**src/rtl/input_fifo_pkg.sv**
```systemverilog
// Shared NoC router parameters: flit geometry and the not-routed code,
// used by every router stage.
package input_fifo_pkg;

   localparam int unsigned NOC_DATA_WIDTH = 8;
   localparam int unsigned NOC_DEPTH      = 4;
   localparam int unsigned NOC_ADDR_WIDTH = 2;

   localparam logic [2:0]  NOC_NOT_ROUTED = 3'b111;

endpackage

```
**src/rtl/input_fifo_mem.sv**
```systemverilog
// Flit storage for input_fifo: register array with a synchronous write port
// and an asynchronous read port. Contents are not reset.
module fifo_mem #(
   parameter int unsigned DATA_WIDTH = 8,
   parameter int unsigned DEPTH      = 4,
   parameter int unsigned ADDR_WIDTH = 2
) (
   input  logic                  clk,
   input  logic                  i_we,
   input  logic [ADDR_WIDTH-1:0] i_waddr,
   input  logic [DATA_WIDTH-1:0] i_wdata,
   input  logic [ADDR_WIDTH-1:0] i_raddr,
   output logic [DATA_WIDTH-1:0] o_rdata
);

   logic [DATA_WIDTH-1:0] r_mem [DEPTH];

   always_ff @(posedge clk) begin
      if (i_we) begin
         r_mem[i_waddr] <= i_wdata;
      end
   end

   assign o_rdata = r_mem[i_raddr];

endmodule

```
**src/rtl/input_fifo.sv**
```systemverilog
// Router input-port FIFO: first-word-fall-through flit buffer with an
// occupancy count, registered full/empty flags and a sticky overflow flag.
module input_fifo
   import input_fifo_pkg::*;
#(
   parameter int unsigned DATA_WIDTH = NOC_DATA_WIDTH,
   parameter int unsigned DEPTH      = NOC_DEPTH,
   parameter int unsigned ADDR_WIDTH = NOC_ADDR_WIDTH
) (
   input  logic                  clk,
   input  logic                  rst,
   input  logic [DATA_WIDTH-1:0] Data_in,
   input  logic                  write,
   output logic                  full,
   output logic [DATA_WIDTH-1:0] Data_out,
   input  logic                  read,
   output logic                  empty,
   output logic [ADDR_WIDTH:0]   count,
   output logic                  overflow
);

   localparam logic [ADDR_WIDTH:0]   C_FULL    = (ADDR_WIDTH+1)'(DEPTH);
   localparam logic [ADDR_WIDTH-1:0] C_PTR_ONE = ADDR_WIDTH'(1);
   localparam logic [ADDR_WIDTH:0]   C_CNT_ONE = (ADDR_WIDTH+1)'(1);

   logic [ADDR_WIDTH-1:0] r_wptr;
   logic [ADDR_WIDTH-1:0] r_rptr;
   logic [ADDR_WIDTH:0]   r_count;
   logic                  r_overflow;

   logic                  w_full;
   logic                  w_empty;
   logic                  w_push;
   logic                  w_pop;
   logic [DATA_WIDTH-1:0] w_rdata;

   // Flags decode straight from the registered count, so they only move on clk.
   assign w_full  = (r_count == C_FULL);
   assign w_empty = (r_count == '0);
   assign w_push  = write & ~w_full;
   assign w_pop   = read & ~w_empty;

   fifo_mem #(
      .DATA_WIDTH (DATA_WIDTH),
      .DEPTH      (DEPTH),
      .ADDR_WIDTH (ADDR_WIDTH)
   ) u_mem (
      .clk     (clk),
      .i_we    (w_push),
      .i_waddr (r_wptr),
      .i_wdata (Data_in),
      .i_raddr (r_rptr),
      .o_rdata (w_rdata)
   );

   always_ff @(posedge clk or posedge rst) begin
      if (rst) begin
         r_wptr     <= '0;
         r_rptr     <= '0;
         r_count    <= '0;
         r_overflow <= 1'b0;
      end else begin
         if (w_push) begin
            r_wptr <= r_wptr + C_PTR_ONE;
         end
         if (w_pop) begin
            r_rptr <= r_rptr + C_PTR_ONE;
         end
         case ({w_push, w_pop})
            2'b10:   r_count <= r_count + C_CNT_ONE;
            2'b01:   r_count <= r_count - C_CNT_ONE;
            default: r_count <= r_count;
         endcase
         if (write && w_full) begin
            r_overflow <= 1'b1;
         end
      end
   end

   assign full     = w_full;
   assign empty    = w_empty;
   assign count    = r_count;
   assign overflow = r_overflow;
   assign Data_out = w_empty ? '0 : w_rdata;

endmodule

```
**config.mk**
```make
export PLATFORM = ihp-sg13g2
export DESIGN_NAME = input_fifo
export DESIGN_NICKNAME = d
export VERILOG_FILES = /design/src/rtl/input_fifo_pkg.sv /design/src/rtl/input_fifo_mem.sv /design/src/rtl/input_fifo.sv
export SDC_FILE = /design/constraint.sdc
export NUM_CORES = 1
export LEC_CHECK = 0
export ABC_CLOCK_PERIOD_IN_PS = 2930
export BUFFER_PORTS_ARGS = -buffer_cell sg13g2_buf_2
export CORE_UTILIZATION = 55
export CTS_CLUSTER_SIZE = 7
export DETAILED_ROUTE_END_ITERATION = 10
export PLACE_DENSITY = 0.79
export SYNTH_ARGS = -nofsm -noshare
export SYNTH_HDL_FRONTEND = slang
export SYNTH_SLANG_ARGS = --single-unit
```
**constraint.sdc**
```tcl
create_clock -name clk -period 2.93 [get_ports clk]
set_input_delay 0.1465 -clock clk [delete_from_list [all_inputs] [get_ports clk]]
set_output_delay 0.1465 -clock clk [all_outputs]
set_load 0.005 [all_outputs]
```
**ihp-sg13g2_excerpts/config.mk**
```make
# Excerpt of ihp-sg13g2/config.mk
# A value set with ?= is a default, which the design's own settings replace.
export DONT_USE_CELLS += \
sg13g2_lgcp_1 \
sg13g2_sighold \
sg13g2_slgcp_1 \
sg13g2_dfrbp_2
export MIN_ROUTING_LAYER    ?= Metal2
export MAX_ROUTING_LAYER    ?= Metal5
```
**ihp-sg13g2_excerpts/tech.lef**
```lef
# Excerpt of ihp-sg13g2/lef/sg13g2_tech.lef
LAYER Metal1
  TYPE ROUTING ;
  DIRECTION HORIZONTAL ;
  PITCH 0.42 ;
  WIDTH 0.16 ;
END Metal1
LAYER Metal2
  TYPE ROUTING ;
  DIRECTION VERTICAL ;
  PITCH 0.48 ;
  WIDTH 0.20 ;
END Metal2
LAYER Metal3
  TYPE ROUTING ;
  DIRECTION HORIZONTAL ;
  PITCH 0.42 ;
  WIDTH 0.20 ;
END Metal3
LAYER Metal4
  TYPE ROUTING ;
  DIRECTION VERTICAL ;
  PITCH 0.48 ;
  WIDTH 0.20 ;
END Metal4
LAYER Metal5
  TYPE ROUTING ;
  DIRECTION HORIZONTAL ;
  PITCH 0.42 ;
  WIDTH 0.20 ;
END Metal5
# Excerpt of ihp-sg13g2/lef/sg13g2_stdcell.lef
SITE CoreSite
  CLASS CORE ;
  SIZE 0.48 BY 3.78 ;
END CoreSite
```
**ihp-sg13g2_excerpts/setRC.tcl**
```tcl
# Excerpt of ihp-sg13g2/setRC.tcl
# Resistance in kohm and capacitance in pF, per um of wire. Final timing uses extracted values instead.
set_layer_rc -layer Metal2 -resistance 2.53519E-03 -capacitance 1.69121E-04
set_layer_rc -layer Metal3 -resistance 1.54329E-03 -capacitance 1.82832E-04
set_layer_rc -layer Metal4 -resistance 6.31424E-04 -capacitance 1.66454E-04
set_layer_rc -layer Metal5 -resistance 6.84051E-04 -capacitance 8.57431E-05
set_wire_rc -signal -resistance 2.07259E-03 -capacitance 1.73072E-04
set_wire_rc -clock -resistance 2.48603E-03 -capacitance 1.44812E-04
```
**ihp-sg13g2_excerpts/cells.lib**
```liberty
/* An excerpt, not the whole library; the values are those that the flow read. It holds, for a
   selection of cell families, the type with the most total area after synthesis of run 1. Some
   cells of the worst setup path after layout of run 1 are included. Some of that path's arcs have
   their delay table, in full. Everything else is left out. */
/* ihp-sg13g2/lib/sg13g2_stdcell_typ_1p20V_25C.lib */
library (sg13g2_stdcell_typ_1p20V_25C) {
  delay_model : table_lookup;
  capacitive_load_unit (1,pf);
  leakage_power_unit : "1pW";
  time_unit : "1ns";
  voltage_unit : "1V";
  input_threshold_pct_fall : 50;
  input_threshold_pct_rise : 50;
  nom_temperature : 25;
  nom_voltage : 1.2;
  output_threshold_pct_fall : 50;
  output_threshold_pct_rise : 50;
  slew_lower_threshold_pct_fall : 20;
  slew_lower_threshold_pct_rise : 20;
  slew_upper_threshold_pct_fall : 80;
  slew_upper_threshold_pct_rise : 80;
  operating_conditions (sg13g2_stdcell_typ_1p20V_25C) {
    process : 1;
    temperature : 25;
    voltage : 1.2;
  }
  lu_table_template (TIMING_DELAY_7x7ds1) {
    variable_1 : input_net_transition;
    variable_2 : total_output_net_capacitance;
  }
  cell (sg13g2_buf_1) {
    area : 7.2576;
    pin (X) {
      direction : "output";
      function : "A";
      timing () {
        related_pin : "A";
        timing_sense : positive_unate;
        timing_type : combinational;
        cell_rise (TIMING_DELAY_7x7ds1) {
          index_1 ("0.0186, 0.0966, 0.174, 0.3294, 0.6408, 1.263, 2.5074");
          index_2 ("0.001, 0.0234, 0.039, 0.0648, 0.108, 0.18, 0.3");
          values ( \
            "0.0497009, 0.115315, 0.158891, 0.230819, 0.350969, 0.551218, 0.884669", \
            "0.0829743, 0.149228, 0.192875, 0.26469, 0.385024, 0.585176, 0.91895", \
            "0.103788, 0.170779, 0.214343, 0.286279, 0.406452, 0.606907, 0.940268", \
            "0.132908, 0.202704, 0.246186, 0.317797, 0.437829, 0.63809, 0.971759", \
            "0.172056, 0.249008, 0.292117, 0.363637, 0.483223, 0.683356, 1.01661", \
            "0.224761, 0.315172, 0.358203, 0.429152, 0.5489, 0.747993, 1.08054", \
            "0.295565, 0.406667, 0.45348, 0.525325, 0.64542, 0.845755, 1.1786" \
          );
        }
      }
    }
    pin (A) {
      direction : "input";
      capacitance : 0.00226339;
    }
  }
  cell (sg13g2_buf_8) {
    area : 23.5872;
    cell_leakage_power : 692.69;
    pin (X) {
      direction : "output";
      function : "A";
    }
    pin (A) {
      direction : "input";
      capacitance : 0.00856578;
    }
  }
  cell (sg13g2_dfrbpq_1) {
    area : 48.9888;
    cell_leakage_power : 510.516;
    pin (Q) {
      direction : "output";
      function : "IQ";
      timing () {
        related_pin : "CLK";
        timing_sense : non_unate;
        timing_type : rising_edge;
        cell_rise (TIMING_DELAY_7x7ds1) {
          index_1 ("0.0186, 0.0966, 0.174, 0.3294, 0.6408, 1.263, 2.5074");
          index_2 ("0.001, 0.0234, 0.039, 0.0648, 0.108, 0.18, 0.3");
          values ( \
            "0.156312, 0.221556, 0.264872, 0.336742, 0.456284, 0.655461, 0.98727", \
            "0.193883, 0.259702, 0.303134, 0.374646, 0.494267, 0.693571, 1.02603", \
            "0.219552, 0.28525, 0.328671, 0.400172, 0.519756, 0.718981, 1.05283", \
            "0.258003, 0.323679, 0.367198, 0.438686, 0.558207, 0.75734, 1.0894", \
            "0.313349, 0.378983, 0.422406, 0.494019, 0.613563, 0.812697, 1.14462", \
            "0.389671, 0.455303, 0.498808, 0.570266, 0.689911, 0.889149, 1.22102", \
            "0.492522, 0.55849, 0.601935, 0.673454, 0.793027, 0.992345, 1.32417" \
          );
        }
      }
    }
    pin (CLK) {
      direction : "input";
      capacitance : 0.00276968;
    }
    pin (D) {
      direction : "input";
      capacitance : 0.00141962;
    }
    pin (RESET_B) {
      direction : "input";
      capacitance : 0.00508666;
    }
    ff (IQ,IQN) {
      clear : "RESET_B'";
      clocked_on : "CLK";
      next_state : "D";
    }
  }
  cell (sg13g2_mux2_1) {
    area : 18.144;
    cell_leakage_power : 246.339;
    pin (X) {
      direction : "output";
      function : "(!S*A0)+(S*A1)";
    }
    pin (A0) {
      direction : "input";
      capacitance : 0.00278055;
    }
    pin (A1) {
      direction : "input";
      capacitance : 0.00288461;
    }
    pin (S) {
      direction : "input";
      capacitance : 0.00505031;
    }
  }
  cell (sg13g2_nor2b_1) {
    area : 9.072;
    cell_leakage_power : 130.258;
    pin (Y) {
      direction : "output";
      function : "!(A+!B_N)";
      timing () {
        related_pin : "B_N";
        timing_sense : positive_unate;
        timing_type : combinational;
        cell_fall (TIMING_DELAY_7x7ds1) {
          index_1 ("0.0186, 0.0966, 0.174, 0.3294, 0.6408, 1.263, 2.5074");
          index_2 ("0.001, 0.0234, 0.039, 0.0648, 0.108, 0.18, 0.3");
          values ( \
            "0.0589287, 0.112919, 0.147915, 0.205441, 0.3015, 0.46138, 0.72774", \
            "0.0923238, 0.147495, 0.182569, 0.240117, 0.336242, 0.49602, 0.762228", \
            "0.113054, 0.169206, 0.204346, 0.261917, 0.358008, 0.517771, 0.78403", \
            "0.141796, 0.200574, 0.23575, 0.293502, 0.38953, 0.549345, 0.81555", \
            "0.180153, 0.243676, 0.279303, 0.336598, 0.432651, 0.592597, 0.858562", \
            "0.227179, 0.300972, 0.337455, 0.394904, 0.490573, 0.650177, 0.915576", \
            "0.280666, 0.371576, 0.412031, 0.471462, 0.567971, 0.728887, 0.994759" \
          );
        }
      }
    }
    pin (A) {
      direction : "input";
      capacitance : 0.00292348;
    }
    pin (B_N) {
      direction : "input";
      capacitance : 0.00226593;
    }
  }
}
```
; The excerpt's cells in the synthesized netlist of run 1
[synth_cell_usage]
columns = cell_type, count, total_area_um2
row1 = dfrbpq_1, 40, 1959.6
row2 = mux2_1, 33, 598.8
row3 = nor2b_1, 11, 99.8
row4 = buf_8, 2, 47.2
row5 = buf_1, 5, 36.3
row6 = other types (22), 47, 707.6
row7 = total, 138, 3449.2

; Worst setup path after layout of run 1, arc by arc
; With extracted wires. A load is pins plus wire; the timer also models wire resistance, so a delay can differ from the table's value at that load.
[layout_launch]
kind = reg-to-output
launch_clk_at_ns = 0.2222
[layout_arcs]
columns = cell_type, pins, edge_in_out, input_wire_delay_ns, in_slew_ns, load_pF, arc_delay_ns, out_arrival_ns
row1 = dfrbpq_1, CLK -> Q, rise -> rise, 0.0000, 0.0415, 0.0497, 0.3054, 0.5276
row2 = buf_1, A -> X, rise -> rise, 0.0007, 0.2057, 0.0658, 0.2949, 0.8232
row3 = mux4_1, S0 -> X, rise -> fall, 0.0013, 0.2720, 0.0027, 0.2892, 1.1137
row4 = nor2b_1, B_N -> Y, fall -> fall, 0.0000, 0.0417, 0.0057, 0.0803, 1.1939
row5 = buf_2, A -> X, fall -> fall, 0.0001, 0.0471, 0.0079, 0.0836, 1.2776
[layout_capture]
arrival_time_ns = 1.2777
required_ns = 2.7835
path_slack_ns = 1.5058

==> results by group, run 1 <==
Outcome
  • Status: completed

Clock network
  • # Post-CTS Setup Buffers: 0
  • CTS clk-pin slew, worst paths: 0.04 ns
  • CTS buffer count: 9
  • Clock Sinks: 40
  • Hold-fix buffers, CTS: 0
  • Clk buf depth: 2
  • Root Buffer: buf_4
  • # resized after CTS: 0
  • CTS tree: built
  • Worst skew pair latency: 0.22 ns
  • Htree depth: 3

Timing
  • Final cycle utilization of the critical path: 0.4861
  • Clk_skew: 0.003109 ns
  • Final setup viols: 0
  • Setup total negative slack: 0 ns
  • Worst Tran Pin Value: 0.5333 ns
  • Worst slew margin: 0.7873
  • Pins over their slew limit: 0
  • Setup WS post-layout: 1.506 ns
  • Hold Slack: 0.1384 ns
  • RSZ-0062 raised after global routing: no
  • Max-fanout violation count: 0
  • Final Critical Period: 1.424 ns
  • Final Hold Fails: 0
  • Max Freq: 0.7021 GHz

Global routing
  • First-pass GRT wire length: 8251 um
  • Gr ovfl total: 0
  • Vias in the first global route: 1276
  • GR Util All Layers: 0.06066
  • Largest net degree at the start of global routing: 9
  • Initial antenna violation count: 0

Setup path
  • Required @ worst endpoint: 2.78 ns
  • Worst-path fanout max: 6
  • Reg2Reg Depth: 5
  • Arrival @ worst endpoint: 1.28 ns
  • Crit path kind: reg -> out
  • Critical Path Sink Type: output pin
  • Crit start category: flip-flop

Detailed routing
  • Total wire length: 5176 um
  • Metal4 WL: 55 um
  • Routed via count: 1151
  • DR iter-0 viols: 16
  • Post-route ant nets: 0
  • DRC: 0
  • Via-per-instance ratio: 5.755
  • Pre-Repair DR Iteration Count: 4
  • Routed length on Metal3: 2316 um
  • Metal2 WL: 2785 um
  • Routed wire per std cell: 25.88 um

Power and ir drop
  • Total power density per cell area: 541.9 mW/mm^2
  • Max VDD drop: 0.004299 V
  • Power, Total: 2149 uW
  • Pleak: 0.1489 uW

Hold path
  • Hold Crit Class: in -> reg
  • Hold depth: 2

Floorplan
  • Core area: 0.005951 sq mm
  • N_taps: 0
  • Die Wd: 114.2 um
  • I/O pins: 26
  • Rows: 20
  • Die Y-Extent: 114.2 um
  • Die Area: 0.01304 sq mm
  • Initial Util: 0.5796

Layout
  • Commonest non-fill, non-tap cell in the layout: dfrbpq_1
  • Most frequent cells in the layout: dfrbpq_1, mux2_1, tiehi, buf_2, nor2b_1
  • Layout cell share with drive strength beyond 1: 0.1850
  • Layout area overhead: 14.99%
  • Final net count: 214
  • # diodes: 0

Synthesis
  • Count of warnings emitted by yosys: 1
  • Mapped Area: 0.003449 sq mm
  • Distinct cell type count after synthesis: 27
  • Synth Instances: 138
  • Sequential element share of the synthesized area: 0.5681
  • Seq cells post-synth: 40
  • Syn Area/Cell: 24.99 sq um

Place
  • PortBufs: 25
  • GP Congestion: 0.4717
  • Post-DP HPWL: 3806 um
  • Dpl ws: 1.589 ns

Flow run
  • Max_cap viols: 0
[cells in the mapped netlist]
cell      instances  area share
dfrbpq_1         40        0.57
mux2_1           33        0.17
nor2b_1          11       0.029
mux4_1            8       0.088
buf_1             5       0.011
a21oi_1           4       0.011
and2_1            3      0.0079
inv_1             3      0.0047
nand2_1           3      0.0063
nor3_1            3      0.0079
xnor2_1           3       0.013
a21o_1            2      0.0074
buf_2             2      0.0053
buf_8             2       0.014
nand2b_1          2      0.0053
nor2_1            2      0.0042
o21ai_1           2      0.0053
a221oi_1          1      0.0042
and4_1            1      0.0042
buf_4             1      0.0042
nand3_1           1      0.0026
nand3b_1          1      0.0037
nor2_2            1      0.0032
nor4_2            1      0.0063
or4_2             1      0.0047
tiehi             1      0.0021
xor2_1            1      0.0042
[final cells by class]
type,count,area (sq um)
Multi-Input combinational cell,84,1350
Timing Repair Buffer,32,277.6
Inverter,3,16.33
Fill cell,268,1985
Clock buffer,9,130.6
Tie cell,32,232.2
Sequential cell,40,1960
[final timing paths]
kind	startpoint	to	slack (ns)
hold / removal	Data_in[0]	u_mem.r_mem[1][0]	0.14
hold reg to reg	overflow	overflow	0.28
max in group asynchronous	rst	count[0]	2.59
setup / recovery	r_rptr[0]	Data_out[4]	1.51
setup reg to reg	count[1]	u_mem.r_mem[2][5]	1.57
min in group asynchronous	rst	r_wptr[0]	0.32
[metrics by stage]
step                      std cells  instance area, sq um  utilization
final                           200                  3966       0.6665
after detailed placement        191                  3836       0.6445
after CTS                       200                  3966       0.6665
after global placement          191                  3836       0.6445
after floorplan                 169                  3674            -
after global routing            200                  3966       0.6665
[power by group]
group          internal (uW)  switching (uW)
Clock                    112             115
Combinational            449             243
Sequential              1120             114
[cells by family after synthesis]
group	Yosys count	synth area share
mux	41	0.2620
flops	40	0.5681
simple gates	30	0.08522
buf+inv	13	0.03840
compound gates	9	0.02735
xor+xnor	4	0.01683
other cells	1	0.002104
[sequential cells by signal, indices dropped and copies added (netlist names)]
register     cells
r_rptr           2
count            3
r_wptr           2
overflow         1
u_mem.r_mem     32
[metal layers]
layer	vias up	global-route usage	part of all wire
Metal1	621	-	-
Metal5	-	0	0.0037
Metal3	16	0.09751	0.45
Metal4	3	0	0.011
Metal2	511	0.1514	0.54
[worst max-delay path: stages (launching register included)]
cell and delay, ns:
dfrbpq_1 0.31, buf_1 0.29, mux4_1 0.29, nor2b_1 0.08, buf_2 0.08
Power figures use the tool's default switching activity.
==> run 2, diff against run 1 <==
--- a/config.mk
+++ b/config.mk
@@ -5,12 +5,13 @@
 export SDC_FILE = /design/constraint.sdc
 export NUM_CORES = 1
 export LEC_CHECK = 0
-export ABC_CLOCK_PERIOD_IN_PS = 2930
+export ABC_AREA = 1
+export ABC_CLOCK_PERIOD_IN_PS = 1400
 export BUFFER_PORTS_ARGS = -buffer_cell sg13g2_buf_2
 export CORE_UTILIZATION = 55
 export CTS_CLUSTER_SIZE = 7
 export DETAILED_ROUTE_END_ITERATION = 10
-export PLACE_DENSITY = 0.79
+export PLACE_DENSITY = 0.78
 export SYNTH_ARGS = -nofsm -noshare
 export SYNTH_HDL_FRONTEND = slang
 export SYNTH_SLANG_ARGS = --single-unit
==> constraint.sdc (replaced) <==
create_clock -name clk -period 1.4 [get_ports clk]
set_input_delay 0.07 -clock clk [delete_from_list [all_inputs] [get_ports clk]]
set_output_delay 0.07 -clock clk [all_outputs]
set_load 0.005 [all_outputs]
==> results by group, run 2 <==
Clock network
  • Hold-fix buffers, CTS: 0
  • Htree depth: 3
  • Clock Sinks: 40
  • CTS clk-pin slew, worst paths: 0.04 ns
  • # Post-CTS Setup Buffers: 0
  • CTS buffer count: 9
  • CTS tree: built
  • Clk buf depth: 2
  • Root Buffer: buf_4
  • Worst skew pair latency: 0.23 ns
  • # resized after CTS: 0

Layout
  • Final net count: 308
  • Layout area overhead: 15.01%
  • Largest Register: u_mem.r_mem
  • # diodes: 0
  • Non-filler cells, final: 294
  • Most frequent cells in the layout: nand2_1, o21ai_1, dfrbpq_1, tiehi, inv_1
  • Layout cell share with drive strength beyond 1: 0.1395
  • Fill cells: 306
  • Max reg flops: 32

Setup path
  • Crit start category: flip-flop
  • CP Cell Sequence: inv_1, buf_1, nand2b_1, nand3_1, a21oi_1, buf_2
  • Crit-path slowest cell: dfrbpq_1
  • CP top delay family: buffers and inverters
  • Crit path kind: reg -> out
  • Arrival @ worst endpoint: 1.11 ns
  • WP buf/inv: 3
  • Critical Path Sink Type: output pin
  • CP max stage delay: 0.24 ns
  • Reg2reg setup slack: 0.26 ns
  • Required @ worst endpoint: 1.33 ns
  • Worst-path fanout max: 6

Floorplan
  • Die Y-Extent: 115.7 um
  • Rows: 20
  • I/O pins: 26
  • Initial Util: 0.5904
  • Die Wd: 115.7 um
  • Die Area: 0.01338 sq mm
  • N_taps: 0
  • Core area: 0.006060 sq mm

Global routing
  • Largest net degree at the start of global routing: 9
  • GR Util All Layers: 0.06351
  • Initial antenna violation count: 0
  • First-pass GRT wire length: 9432 um
  • Gr ovfl total: 0
  • Vias in the first global route: 1519

Power and ir drop
  • Pleak: 0.1427 uW
  • Total power density per cell area: 1048 mW/mm^2
  • Max VDD drop: 0.009529 V

Synthesis
  • Largest area contributor in the netlist: dfrbpq_1
  • Largest family of logic cells by synthesized area: simple AND/OR/NAND/NOR gates
  • Post-synthesis compound-gate area fraction: 0.1481
  • Seq cells post-synth: 40
  • Distinct cell type count after synthesis: 22
  • Mapped Area: 0.003578 sq mm
  • XOR/XNOR Fraction of Synth Area: 0.02434
  • Sequential element share of the synthesized area: 0.5477
  • Syn Area/Cell: 16.12 sq um
  • Top cells by count, synth: dfrbpq_1, nand2_1, o21ai_1
  • Synth Instances: 222
  • Post-synthesis simple-gate area fraction: 0.1846
  • Count of warnings emitted by yosys: 1
  • Proportion of synthesized area in mux cells: 0.005071
  • Main flop type after synthesis: dfrbpq_1
  • Share of the synthesized area in the top cell type: 0.5477
  • Ranking of synthesized cells by area: dfrbpq_1, o21ai_1, nand2_1

Timing
  • Final setup viols: 0
  • Setup total negative slack: 0 ns
  • Pins over their slew limit: 0
  • Final Hold Fails: 0
  • Final cycle utilization of the critical path: 0.8421
  • RSZ-0062 raised after global routing: no
  • Clk_skew: 0.004172 ns
  • Worst Tran Pin Value: 0.2241 ns
  • Max-fanout violation count: 0
  • Max Freq: 0.8482 GHz
  • Final Critical Period: 1.179 ns
  • Worst slew margin: 0.9106

Hold path
  • Hold Crit Class: in -> reg

Detailed routing
  • Post-route ant nets: 0
  • Pre-Repair DR Iteration Count: 4
  • DR iter-0 viols: 70
  • Routed wire per std cell: 19.65 um
  • DRC: 0
  • Routed via count: 1533
  • Via-per-instance ratio: 5.214
  • Total wire length: 5778 um

Place
  • Post-DP HPWL: 4413 um
  • PortBufs: 25
  • GP Congestion: 0.4625
  • Cells after DPL: 285

Outcome
  • Status: completed

Flow run
  • Max_cap viols: 0
run 2: cell families after synthesis:
logic type,after synthesis
and+or+nand+nor,79
AOI/OAI and AO/OA,58
DFF,40
buffers and inverters,37
xor gates and xnor gates,6
muxes,1
other,1
run 2: area by class of cell:
type	count	area, sq um	share of cell area
Inverter	27	147.0	0.03571
Timing Repair Buffer	42	350.2	0.08510
Multi-Input combinational cell	144	1295	0.3148
Clock buffer	9	130.6	0.03175
Sequential cell	40	1960	0.4762
Tie cell	32	232.2	0.05644
run 2: report_power, final:
| part | switching [uW] | internal [uW] |
|---|---|---|
| sequential | 208 | 2270 |
| combinational | 749 | 611 |
| clock | 240 | 235 |
run 2: final timing paths:
check,from,end,cells after the start
max in group asynchronous,rst,r_rptr[1],2
setup / recovery,r_rptr[0],Data_out[5],6
min in group asynchronous,rst,r_wptr[0],2
hold reg to reg,r_wptr[0],r_wptr[0],1
setup reg to reg,count[0],u_mem.r_mem[2][6],5
hold / removal,write,r_wptr[0],3
run 2: metrics by stage:
| stage | worst slack [ns] | power, uW | hold slack (ns) | util | cell area (sq um) |
|---|---|---|---|---|---|
| 2_1_floorplan | 0.4831 | 3432 | 0.1964 | - | 3803 |
| 3_3_place_gp | 0.3626 | 3808 | 0.2710 | 0.6575 | 3984 |
| 3_5_place_dp | 0.2885 | 3862 | 0.2788 | 0.6575 | 3984 |
| 4_1_cts | 0.1950 | 4342 | 0.06042 | 0.6790 | 4115 |
| 5_1_grt | 0.09110 | 4604 | 0.05025 | 0.6790 | 4115 |
| 6_report | 0.2210 | 4314 | 0.06068 | 0.6790 | 4115 |
run 2: worst reg2reg max path, stage delays in order, from the launching register on:
cell      delay [ns]
dfrbpq_1        0.26
nor2_2          0.10
a21oi_1         0.16
nand3_1         0.20
buf_1           0.17
o21ai_1         0.12
run 2: metal layers:
metal	global-route usage	vias to the layer above	routed length (um)	share of wire
Metal1	-	860	-	-
Metal2	0.1639	653	3241	0.56
Metal3	0.09864	17	2473	0.43
Metal4	0	3	49	0.0085
Metal5	0	-	13	0.0022
==> run 3, diff against run 2 <==
--- a/config.mk
+++ b/config.mk
@@ -6,9 +6,9 @@
 export NUM_CORES = 1
 export LEC_CHECK = 0
 export ABC_AREA = 1
-export ABC_CLOCK_PERIOD_IN_PS = 1400
+export ABC_CLOCK_PERIOD_IN_PS = 1000
 export BUFFER_PORTS_ARGS = -buffer_cell sg13g2_buf_2
-export CORE_UTILIZATION = 55
+export CORE_UTILIZATION = 52
 export CTS_CLUSTER_SIZE = 7
 export DETAILED_ROUTE_END_ITERATION = 10
 export PLACE_DENSITY = 0.78
==> constraint.sdc (replaced) <==
create_clock -name clk -period 1 [get_ports clk]
set_input_delay 0.05 -clock clk [delete_from_list [all_inputs] [get_ports clk]]
set_output_delay 0.05 -clock clk [all_outputs]
set_load 0.005 [all_outputs]
==> results by group, run 3 (synthesis results as in run 2) <==
Floorplan
  • Initial Util: 0.5460
  • I/O pins: 26
  • N_taps: 0
  • Die Area: 0.01391 sq mm
  • Rows: 21
  • Die Wd: 118.0 um
  • Core area: 0.006554 sq mm
  • Die Y-Extent: 118.0 um

Hold path
  • Hold Crit Class: in -> reg
  • Hold depth: 2
  • Hold Crit Start: write
  • Min-Delay Endpoint: overflow

Timing
  • Final setup viols: 0
  • Setup total negative slack: 0 ns
  • Worst slew margin: 0.9080
  • Final cycle utilization of the critical path: 0.9504
  • Max-fanout violation count: 0
  • Pins over their slew limit: 0
  • Worst Tran Pin Value: 0.2308 ns
  • RSZ-0062 raised after global routing: yes
  • Max Freq: 1.052 GHz
  • Clk_skew: 0.003777 ns
  • Final Hold Fails: 0
  • Final Critical Period: 0.9504 ns
  • Hold Slack: 0.04238 ns

Power and ir drop
  • Clk network pwr share: 0.104
  • Int Pwr: 4713 uW
  • Total power density per cell area: 1484 mW/mm^2
  • Max VDD drop: 0.009188 V
  • Power, Total: 6489 uW
  • Comb power frac: 0.362
  • P_sw: 1776 uW
  • Switching share of power: 0.2737
  • Reg power frac: 0.534
  • Pleak: 0.1608 uW

Setup path
  • Reg2Reg Depth: 7
  • CP max stage delay: 0.20 ns
  • R2R Path End: u_mem.r_mem[3][2]
  • Arrival @ worst endpoint: 0.90 ns
  • Crit-path slowest cell: dfrbpq_2
  • RR Startpoint: count[1]
  • WP buf/inv: 4
  • Critical Path Sink Type: output pin
  • CP Cell Sequence: buf_8, nor3_2, buf_2, buf_8, a21oi_2, buf_2
  • CP top delay family: buffers and inverters
  • Crit start category: flip-flop
  • Reg2reg setup slack: 0.07 ns
  • Worst-path fanout max: 4
  • Crit path kind: reg -> out
  • Required @ worst endpoint: 0.95 ns

Clock network
  • Hold-fix buffers, CTS: 0
  • Worst skew pair latency: 0.23 ns
  • Htree depth: 3
  • CTS tree: built
  • Clock Sinks: 40
  • CTS clk-pin slew, worst paths: 0.04 ns
  • Root Buffer: buf_4
  • Clk buf depth: 2
  • CTS buffer count: 9

Detailed routing
  • Routed via count: 1596
  • Total wire length: 5870 um
  • DRC: 0
  • DR iter-0 viols: 80
  • Post-route ant nets: 0
  • Via-per-instance ratio: 5.267
  • Pre-Repair DR Iteration Count: 4
  • Routed wire per std cell: 19.37 um

Global routing
  • GR Util All Layers: 0.06461
  • Gr ovfl total: 0
  • Vias in the first global route: 1640
  • Initial antenna violation count: 0
  • First-pass GRT wire length: 9691 um
  • Largest net degree at the start of global routing: 9

Layout
  • Most frequent cells in the layout: nand2_1, o21ai_1, buf_2, dfrbpq_1, tiehi
  • # diodes: 0
  • Largest Register: u_mem.r_mem
  • Non-filler cells, final: 303
  • Final net count: 317
  • Layout cell share with drive strength beyond 1: 0.2442
  • Fill cells: 336
  • Max reg flops: 32
  • Layout area overhead: 22.21%

Outcome
  • Status: completed

Flow run
  • Max_cap viols: 0

Place
  • PortBufs: 25
  • Post-DP HPWL: 4388 um
  • Cells after DPL: 290
  • GP Congestion: 0.4687
run 3: what timing repair did:
action,in CTS,in global routing
pin swaps,1,4
endpoints found under the setup margin,8,29
setup buffers,4,2
resized for setup,15,27
endpoints found under the hold margin,0,0
run 3: cell type report:
type | instances | area (sq um) | share of cell area
Multi-Input combinational cell | 144 | 1328 | 0.3037
Clock buffer | 9 | 130.6 | 0.02988
Sequential cell | 40 | 1969 | 0.4502
Timing Repair Buffer | 51 | 555.2 | 0.1270
Inverter | 27 | 157.9 | 0.03610
Tie cell | 32 | 232.2 | 0.05311
run 3: how the worst max path moves through the flow:
| stage | startpoint | to | slack (ns) | depth (start not counted) |
|---|---|---|---|---|
| after floorplan | count[0] | u_mem.r_mem[1][0] | 0.08 | 7 |
| after global placement | count[0] | u_mem.r_mem[1][3] | 0.07 | 8 |
| after detailed placement | count[0] | u_mem.r_mem[1][6] | 0.04 | 8 |
| after CTS | count[1] | Data_out[2] | 0.002 | 6 |
| after global routing | r_rptr[0] | Data_out[6] | -0.03 | 6 |
| final | count[0] | Data_out[2] | 0.05 | 6 |
run 3: layer usage:
layer | part of all wire | wire (um) | track usage | up-vias
Metal1 | - | - | - | 876
Metal2 | 0.56 | 3279 | 0.1716 | 706
Metal3 | 0.42 | 2485 | 0.09640 | 14
Metal5 | 0 | 0 | 0 | -
Metal4 | 0.018 | 105 | 0 | 0
run 3: power by group through the flow:
stage	Combinational, uW	Sequential [uW]	Clock (uW)
CTS	2180	3440	690
detailed placement	2020	3450	0
global route	2650	3520	759
floorplan	1400	3400	0
global placement	1960	3430	0
finish	2350	3470	674
run 3: worst reg2reg max path: stages (launching register included):
cell	delay, ns
dfrbpq_2	0.20
nor2_2	0.05
nand2_2	0.04
nand2_2	0.08
nor2_2	0.11
nand2_2	0.07
buf_2	0.14
o21ai_1	0.11
run 3: through the flow:
stage	instance area [sq um]	setup slack [ns]	utilization
after floorplan	3803	0.08308	-
after global placement	4039	0.07498	0.6163
after detailed placement	4039	0.03687	0.6163
final	4373	0.04957	0.6672
after global routing	4373	-0.02799	0.6672
after CTS	4266	0.001801	0.6509
